--- src/rtl/pipe_pkg.sv ---
// Shared definitions for the pipeline sequencing controller: FSM state
// encodings, legal stage-count limits and the five-stage core defaults.
package pipe_pkg;

  typedef enum logic [1:0] {
    ST_RUN   = 2'd0,
    ST_DRAIN = 2'd1,
    ST_HALT  = 2'd2,
    ST_STEP  = 2'd3
  } pipe_state_e;

  localparam int STAGES_MIN      = 2;
  localparam int STAGES_MAX      = 16;
  localparam int STAGES_5CORE    = 5;
  localparam int EXC_STAGE_5CORE = 3;

endpackage

--- src/rtl/pipe_stage_ctrl_if.sv ---
// Bundle between the pipeline controller, its stall/flush sources and the
// datapath pipeline registers. The controller uses the master view.
interface pipe_stage_ctrl_if #(
  parameter int STAGES = 5
) ();

  logic [STAGES-1:0] stall_req;
  logic              exc_flush;
  logic              br_flush;
  logic              drain_req;
  logic              debug_en;
  logic              debug_step;
  logic [STAGES-1:0] stage_en;
  logic [STAGES-1:0] stage_rst;
  logic [STAGES-1:0] stage_valid;
  logic              fetch_en;
  logic              drained;
  logic [1:0]        state;

  modport master (
    input  stall_req, exc_flush, br_flush, drain_req, debug_en, debug_step,
    output stage_en, stage_rst, stage_valid, fetch_en, drained, state
  );

  modport slave (
    output stall_req, exc_flush, br_flush, drain_req, debug_en, debug_step,
    input  stage_en, stage_rst, stage_valid, fetch_en, drained, state
  );

endinterface

--- src/rtl/edge_sync.sv ---
// Multi-flop synchroniser for an asynchronous input followed by a rising-edge
// detector; emits a one-cycle pulse per synchronised 0->1 transition.
module edge_sync #(
  parameter int SYNC_STAGES = 2
) (
  input  logic clk,
  input  logic rst_n,
  input  logic din,
  output logic pulse
);

  // sync_q[0] is the first capture flop; the extra top bit remembers the
  // previous synchronised value for edge detection.
  logic [SYNC_STAGES:0] sync_q, sync_d;

  // Shift the raw input into the synchroniser chain
  always_comb begin
    sync_d = {sync_q[SYNC_STAGES-1:0], din};
  end

  // Synchroniser and edge-history flops
  always_ff @(posedge clk or negedge rst_n) begin
    if (!rst_n) begin
      sync_q <= '0;
    end else begin
      sync_q <= sync_d;
    end
  end

  assign pulse = sync_q[SYNC_STAGES-1] & ~sync_q[SYNC_STAGES];

endmodule

--- src/rtl/pipe_stage_ctrl.sv ---
// Pipeline sequencing controller: per-stage load enables, bubble/flush clears
// and valid tracking for an N-stage in-order pipeline, with drain/halt and
// synchronised single-step debug modes.
module pipe_stage_ctrl
  import pipe_pkg::*;
#(
  parameter int STAGES      = STAGES_5CORE,
  parameter int EXC_STAGE   = EXC_STAGE_5CORE,
  parameter int SYNC_STAGES = 2
) (
  input logic               clk,
  input logic               rst,
  pipe_stage_ctrl_if.master bus
);

  pipe_state_e       state_q, state_d;
  logic [STAGES-1:0] valid_q, valid_d;
  logic              pend_q, pend_d;

  logic [STAGES-1:0] hold;
  logic [STAGES-1:0] en_raw;
  logic [STAGES-1:0] rst_raw;
  logic              step_pulse;
  logic              step_fire;
  logic              tick;
  logic              fetch_raw;

  edge_sync #(
    .SYNC_STAGES(SYNC_STAGES)
  ) u_step_sync (
    .clk  (clk),
    .rst_n(rst),
    .din  (bus.debug_step),
    .pulse(step_pulse)
  );

  // A stall request at stage i holds that stage and everything upstream
  always_comb begin : hold_chain
    logic acc;
    acc  = 1'b0;
    hold = '0;
    for (int i = STAGES - 1; i >= 0; i--) begin
      acc     = acc | bus.stall_req[i];
      hold[i] = acc;
    end
  end

  // Advance tick, single-step consumption (one pending step max) and fetch gating
  always_comb begin
    step_fire = (state_q == ST_STEP) & (step_pulse | pend_q) & ~hold[0];
    tick      = (state_q == ST_RUN) | (state_q == ST_DRAIN) | step_fire;
    fetch_raw = ((state_q == ST_RUN) | (state_q == ST_STEP)) & ~bus.drain_req;
    pend_d    = pend_q;
    if (state_q != ST_STEP) begin
      pend_d = 1'b0;
    end else if (step_fire) begin
      pend_d = 1'b0;
    end else if (step_pulse & hold[0]) begin
      pend_d = 1'b1;
    end
  end

  // Enables, bubbles at the stall boundary, and flushes (flush beats stall)
  always_comb begin
    en_raw     = {STAGES{tick}} & ~hold;
    rst_raw    = '0;
    rst_raw[0] = en_raw[0] & ~fetch_raw;
    for (int i = 1; i < STAGES; i++) begin
      rst_raw[i] = en_raw[i] & ~en_raw[i-1];
    end
    if (bus.br_flush) begin
      rst_raw[0] = 1'b1;
    end
    if (bus.exc_flush) begin
      for (int i = 0; i <= EXC_STAGE; i++) begin
        rst_raw[i] = 1'b1;
      end
    end
  end

  // Valid bits: clear on bubble/flush, shift on enable, otherwise hold
  always_comb begin
    valid_d = valid_q;
    if (rst_raw[0]) begin
      valid_d[0] = 1'b0;
    end else if (en_raw[0]) begin
      valid_d[0] = 1'b1;
    end
    for (int i = 1; i < STAGES; i++) begin
      if (rst_raw[i]) begin
        valid_d[i] = 1'b0;
      end else if (en_raw[i]) begin
        valid_d[i] = valid_q[i-1];
      end
    end
  end

  // Mode FSM: drain has priority over debug stepping
  always_comb begin
    state_d = state_q;
    case (state_q)
      ST_RUN: begin
        if (bus.drain_req)     state_d = ST_DRAIN;
        else if (bus.debug_en) state_d = ST_STEP;
      end
      ST_DRAIN: begin
        if (!bus.drain_req)                                 state_d = ST_RUN;
        else if ((valid_q == '0) && (bus.stall_req == '0))  state_d = ST_HALT;
      end
      ST_HALT: begin
        if (!bus.drain_req) state_d = bus.debug_en ? ST_STEP : ST_RUN;
      end
      ST_STEP: begin
        if (bus.drain_req)      state_d = ST_DRAIN;
        else if (!bus.debug_en) state_d = ST_RUN;
      end
      default: state_d = ST_RUN;
    endcase
  end

  // Control state registers
  always_ff @(posedge clk or negedge rst) begin
    if (!rst) begin
      state_q <= ST_RUN;
      valid_q <= '0;
      pend_q  <= 1'b0;
    end else begin
      state_q <= state_d;
      valid_q <= valid_d;
      pend_q  <= pend_d;
    end
  end

  // While reset is held the datapath sees all stages cleared and frozen
  assign bus.stage_en    = rst ? en_raw : '0;
  assign bus.stage_rst   = rst ? rst_raw : '1;
  assign bus.fetch_en    = rst & fetch_raw;
  assign bus.stage_valid = valid_q;
  assign bus.drained     = (state_q == ST_HALT);
  assign bus.state       = state_q;

endmodule

--- src/flat_wrapper.sv ---
// flat-port wrapper written by rule: the top's interface ports become plain ports
module pipe_stage_ctrl_flat import pipe_pkg::*;
#(
  parameter int STAGES      = STAGES_5CORE,
  parameter int EXC_STAGE   = EXC_STAGE_5CORE,
  parameter int SYNC_STAGES = 2
)
  (clk, rst, bus_stall_req, bus_exc_flush, bus_br_flush, bus_drain_req, bus_debug_en, bus_debug_step, bus_stage_en, bus_stage_rst, bus_stage_valid, bus_fetch_en, bus_drained, bus_state);
  pipe_stage_ctrl_if #(.STAGES(STAGES)) bus_i ();
  input logic clk;
  input logic rst;
  input wire logic [$bits(bus_i.stall_req)-1:0] bus_stall_req;
  input wire logic [$bits(bus_i.exc_flush)-1:0] bus_exc_flush;
  input wire logic [$bits(bus_i.br_flush)-1:0] bus_br_flush;
  input wire logic [$bits(bus_i.drain_req)-1:0] bus_drain_req;
  input wire logic [$bits(bus_i.debug_en)-1:0] bus_debug_en;
  input wire logic [$bits(bus_i.debug_step)-1:0] bus_debug_step;
  output wire logic [$bits(bus_i.stage_en)-1:0] bus_stage_en;
  output wire logic [$bits(bus_i.stage_rst)-1:0] bus_stage_rst;
  output wire logic [$bits(bus_i.stage_valid)-1:0] bus_stage_valid;
  output wire logic [$bits(bus_i.fetch_en)-1:0] bus_fetch_en;
  output wire logic [$bits(bus_i.drained)-1:0] bus_drained;
  output wire logic [$bits(bus_i.state)-1:0] bus_state;
  assign bus_i.stall_req = bus_stall_req;
  assign bus_i.exc_flush = bus_exc_flush;
  assign bus_i.br_flush = bus_br_flush;
  assign bus_i.drain_req = bus_drain_req;
  assign bus_i.debug_en = bus_debug_en;
  assign bus_i.debug_step = bus_debug_step;
  assign bus_stage_en = bus_i.stage_en;
  assign bus_stage_rst = bus_i.stage_rst;
  assign bus_stage_valid = bus_i.stage_valid;
  assign bus_fetch_en = bus_i.fetch_en;
  assign bus_drained = bus_i.drained;
  assign bus_state = bus_i.state;
  pipe_stage_ctrl #(.STAGES(STAGES), .EXC_STAGE(EXC_STAGE), .SYNC_STAGES(SYNC_STAGES)) u_core (.clk(clk), .rst(rst), .bus(bus_i));
endmodule
--- config.mk ---
export PLATFORM = asap7
export DESIGN_NAME = pipe_stage_ctrl_flat
export DESIGN_NICKNAME = d
export VERILOG_FILES = /design/src/rtl/pipe_pkg.sv /design/src/rtl/pipe_stage_ctrl_if.sv /design/src/rtl/edge_sync.sv /design/src/rtl/pipe_stage_ctrl.sv /design/src/flat_wrapper.sv
export SDC_FILE = /design/constraint.sdc
export NUM_CORES = 1
export LEC_CHECK = 0
export BUFFER_PORTS_ARGS = -buffer_cell BUFx4_ASAP7_75t_R
export CORE_AREA = 1.2 1.2 6.4 6.6
export CORNER = TC
export DETAILED_ROUTE_END_ITERATION = 10
export DIE_AREA = 0 0 7.6 7.8
export PLACE_DENSITY = 0.7
export SYNTH_ARGS = -nofsm -noshare
export SYNTH_HDL_FRONTEND = slang
export SYNTH_HIERARCHICAL = 1
export SYNTH_MINIMUM_KEEP_SIZE = 0
export SYNTH_SLANG_ARGS = --single-unit
--- constraint.sdc ---
# times in ps, capacitances in fF
create_clock -name clk -period 250 [get_ports clk]
set_input_delay 25 -clock clk [delete_from_list [all_inputs] [get_ports clk]]
set_output_delay 25 -clock clk [all_outputs]
set_load 1 [all_outputs]
# == Yosys cells after proc, flatten, opt, wreduce, memory -nomap -nowiden ==
# Cells that the tools add are included.
# word_totals
ff_bits,11
# classes
eq_ne,8
n_mux,26
reduce_logical,11
bitwise,29
# ops
op,count
$mux 2,8
$mux 1,14
$and 1x1->1,11
$logic_not 5->1,2
$mux 5,2
$reduce_bool 2->1,5
$ne 3x3->1 const B,3
$not 1->1,8
$or 1x1->1,8
$pmux 2 s4,1
$and 5x5->5,1
$not 5->5,1
$eq 2x2->1 const B,2
$mux 4,1
$ne 2x2->1 const B,2
$reduce_and 4->1,1
$reduce_bool 3->1,1
$eq 2x1->1 const B,1
$logic_not 2->1,1
$logic_and 1x1->1,1

# == Longest topological paths before layout ==
# depth
depth_word,12
ltp_mapped,6

# == Hierarchy ==
# Netlist, hierarchy kept.
# by_module_without_submodules
module,area_each_um2,seq_area_each_um2,cells_per_inst,instances
pipe_stage_ctrl,10.119,3.033,83,1
edge_sync,1.458,1.137,7,1

# == Worst setup path before layout ==
# OpenSTA, ideal clock, no wires.
# synth_timing
kind,register -> register
startpoint,register u_core.u_step_sync.sync_q[1]
endpoint,"register u_core.valid_q[2], in the netlist u_core/bus.stage_valid[2]"
path_stages_with_launch,7
slack_ps,1.1
t_required_ps,241.5
arrival_time_ps,240.4
path_cell_list,DFFASRHQNx1 INVx4 AND2x4 INVx1 AOI211x1 OR2x2 AO33x2
# synth_between
elab_chain_cells,10
word_cells_on_any_way,11
cone_classes,mux: 2; bitwise: 8; reduce/logical: 1
# synth_lines
item,line,text
start: declaration,edge_sync.sv:14,"logic [SYNC_STAGES:0] sync_q, sync_d;"
start signal: assignment,edge_sync.sv:26,sync_q <= sync_d;
$and 1x1->1 *,edge_sync.sv:30,assign pulse = sync_q[SYNC_STAGES-1] & ~sync_q[SYNC_STAGES];
named net u_core.step_pulse,pipe_stage_ctrl.sv:23,logic step_pulse;
$or 1x1->1 *,pipe_stage_ctrl.sv:50,step_fire = (state_q == ST_STEP) & (step_pulse | pend_q) & ~hold[0];
$and 1x1->1 * (2 in a row),pipe_stage_ctrl.sv:50,
$or 1x1->1 *,pipe_stage_ctrl.sv:51,tick = (state_q == ST_RUN) | (state_q == ST_DRAIN) | step_fire;
$and 5x5->5 *,pipe_stage_ctrl.sv:65,en_raw = {STAGES{tick}} & ~hold;
$not 1->1,pipe_stage_ctrl.sv:69,rst_raw[i] = en_raw[i] & ~en_raw[i-1];
$and 1x1->1,pipe_stage_ctrl.sv:69,
$mux 4,pipe_stage_ctrl.sv:74,if (bus.exc_flush) begin
$mux 1 or $reduce_bool 2->1 (tied branches),--,
end signal: assignment,pipe_stage_ctrl.sv:129,valid_q <= valid_d;
end: declaration,pipe_stage_ctrl.sv:17,"logic [STAGES-1:0] valid_q, valid_d;"
# Mark *: on every way through the listed nets, which the timed path passes. The rest lies on a longest branch.
# A chain may end at the register's enable or synchronous reset.

# == Worst setup path in the final report ==
# layout_timing
startpoint,register u_core.u_step_sync.sync_q[1]
endpoint,output bus_stage_en[1]
# layout_between
elab_chain_cells,7
# layout_lines
item,line,text
$and 1x1->1,edge_sync.sv:30,
named net u_core.step_pulse,pipe_stage_ctrl.sv:23,
$or 1x1->1,pipe_stage_ctrl.sv:50,
$and 1x1->1 (2 in a row),pipe_stage_ctrl.sv:50,
$or 1x1->1,pipe_stage_ctrl.sv:51,
$and 5x5->5,pipe_stage_ctrl.sv:65,
$mux 5,pipe_stage_ctrl.sv:135,assign bus.stage_en = rst ? en_raw : '0;
end: declaration,flat_wrapper.sv:18,output wire logic [$bits(bus_i.stage_en)-1:0] bus_stage_en;
# The timed path passes the listed nets, and every way through them passes these cells.

==> impl_metrics.json <==
{
  "layout_worst_path_cycle_share_pct": 115,
  "syn_area_sq_um": 11.6,
  "num_vias": 1083,
  "clk_pin_slew_ps": 24,
  "clk_path_buf_depth": 2,
  "syn_avg_cell_area_sq_um": 0.129,
  "setup_slack_ps": -37.9,
  "cp.required_ps": 225,
  "status": "finished, violations left",
  "chipHeight_microns": 7.80,
  "slowest_stage": "DFFASRHQNx1",
  "worst-setup-path-type": "reg -> out",
  "dpl.hpwl_microns": 237,
  "worstPathCellList": "INVx4 > AND2x4 > INVx3 > AOI211x1 > OR2x2 > AND3x2 > BUFx6f",
  "p_leak_nw": 16.1,
  "vias_per_cell": 5.89,
  "crit_path_max_fanout": 6,
  "routedWlPerCell_microns": 1.57,
  "final_common_cell": "BUFx4",
  "worst_pin_slew_ps": 54.3,
  "max_clock_freq_mhz": 3470,
  "grt_pass1_wl_microns": 482,
  "failed_checks": "setup timing",
  "final_cell_mix": "BUFx4 (22), BUFx3 (13), INVx1 (12)",
  "initial_core_util_pct": 44.0,
  "core_area_sq_um": 26.3,
  "io-pin-count": 31,
  "cp-end-kind": "primary output",
  "grt_usage_pct": 6.54,
  "cp.arrival_ps": 263,
  "cts_sinks": 11,
  "cts_max_level": 1,
  "slew_headroom_pct": 83.0,
  "critPathLaunchType": "register",
  "cts-root-buf": "BUFx2",
  "fin_nets": 159,
  "grt_max_degree": 12,
  "post-place-ws_ps": -5.62,
  "drc": 0,
  "antennaDiodeCount": 0,
  "finalHoldViolCount": 0,
  "fin_setup_tns_ps": -258,
  "dieArea_sq_um": 59.3,
  "yosys_warnings": 34,
  "setup_viol": 8,
  "grt_pass1_vias": 1073,
  "period_needed_ps": 288,
  "area_growth_pct": 54.8,
  "p_per_area_nw_per_um2": 7160,
  "rows": 19,
  "drtAntennaViolNets": 0,
  "finalWirelength_microns": 289,
  "skew_ps": 3.77,
  "drt_iter0_markers": 24,
  "yosysSeqAreaShare_pct": 36.0,
  "maxSlewViolCount": 0,
  "die_x_microns": 7.60,
  "synthCells": 90,
  "numPortBuffers": 30,
  "numCtsBuffers": 3,
  "grt-ovfl-total": 0,
  "peakVddDrop_mv": 4.07,
  "hold_class": "in -> reg",
  "drv_cap": 0,
  "routabilityCongestion": 0.495,
  "rsz0062_at_grt": "yes",
  "cts_tree": "done",
  "fill_cells": 162,
  "ys_ff_latch": 11,
  "max_stage_delay_ps": 69,
  "synth-main-ff-cell": "DFFASRHQNx1",
  "clock_latency_ps": 42,
  "drive_gt1_share_pct": 52.1,
  "synthArstFlopShare_pct": 100,
  "drt_pass1_iterations": 2,
  "yosys.cell_types.count": 30
}
metrics by stage:
step / hold WS [ps] / std cells / utilization, % / instance area, sq um / power (mW)
2_1_floorplan: 3.84 / 99 / - / 12.0 / 0.0686
3_3_place_gp: 32.4 / 174 / 63.8 / 16.8 / 0.0897
3_5_place_dp: 32.5 / 174 / 63.8 / 16.8 / 0.0901
4_1_cts: 3.12 / 183 / 67.6 / 17.8 / 0.128
5_1_grt: 1.45 / 184 / 68.1 / 17.9 / 0.134
6_report: 2.63 / 184 / 68.1 / 17.9 / 0.128
synth_stat cells, types with 2 or more instances:
cell type	count	area, sq um
OAI21x1	4	0.467
NOR2x1	6	0.525
NAND2x1	2	0.175
OR2x2	4	0.350
AO21x1	7	0.612
AOI211x1	3	0.525
DFFASRHQNx1	11	4.17
BUFx2	3	0.219
AND3x2	4	0.408
AND5x1	2	0.233
AND3x1	2	0.175
INVx1	14	0.612
AOI21x1	2	0.233
AND2x2	6	0.525
OR3x1	4	0.350
TIEHIx1	2	0.0875
what timing repair did:
item,4_1_cts,5_1_grt
pin swaps,7,4
setup buffers,3,1
endpoints found under the setup margin,11,11
gates resized for setup,15,2
endpoints found under the hold margin,12,0
hold buffers,2,0
layout make-up:
| type | count | area [sq um] | share of cell area, % |
|---|---|---|---|
| clock buffer | 4 | 0.292 | 1.63 |
| inverter | 15 | 0.744 | 4.15 |
| multi-input combinational | 59 | 6.40 | 35.7 |
| sequential | 11 | 4.17 | 23.3 |
| tap | 38 | 1.11 | 6.18 |
| tie | 11 | 0.481 | 2.69 |
| timing repair buffer | 46 | 4.72 | 26.4 |
sequential cells by signal (all words and copies together), names as in the netlist:
name / cells
u_core/bus.stage_valid: 5
u_core/bus.state: 2
u_core/pend_q: 1
u_core/u_step_sync/sync_q: 3
cells by family after synthesis:
kind of cell,synth area share [%]
other,0.756
flip-flops,36.0
buffers and inverters,7.93
XOR/XNOR,1.39
AO/OA/AOI/OAI,23.7
AND/OR/NAND/NOR,30.2
report_power, final:
group	total, mW	internal (mW)	switching, mW	leakage (nW)
clock	0.0349	0.0162	0.0187	0.273
combinational	0.0542	0.0296	0.0246	14.1
sequential	0.0392	0.0370	0.00223	1.72
total	0.128	0.0828	0.0455	16.1
critical path, delay by kind of cell (launching register included):
family / cells / cell delay, ps
AOI/OAI and AO/OA: 1 / 29
and+or+nand+nor: 3 / 88
buffers and inverters: 3 / 35
DFF: 1 / 69
worst paths after layout:
path                       slack [ps]                                    from  cells past startpoint                                     end
max                               -38  u_core/u_step_sync/sync_q[1]$_DFF_PN0_                      7                         bus_stage_en[1]
min                                 3                           bus_exc_flush                      2   u_core/bus.stage_valid[1]$_DFFE_PN0P_
max reg2reg                         7  u_core/u_step_sync/sync_q[1]$_DFF_PN0_                      7   u_core/bus.stage_valid[3]$_DFFE_PN0P_
min reg2reg                        47  u_core/u_step_sync/sync_q[0]$_DFF_PN0_                      1  u_core/u_step_sync/sync_q[1]$_DFF_PN0_
max in group asynchronous         218                                     rst                      2   u_core/bus.stage_valid[3]$_DFFE_PN0P_
min in group asynchronous          10                                     rst                      2   u_core/bus.stage_valid[1]$_DFFE_PN0P_
per-layer routing:
layer,vias to the layer above,track usage [%],wire length [microns]
M4,24,2.20,23
M1,408,-,-
M7,-,0,0
M2,576,11.8,97
M3,75,14.7,147
M6,0,0,0
M5,0,3.14,20
Power figures use the tool's default switching activity.
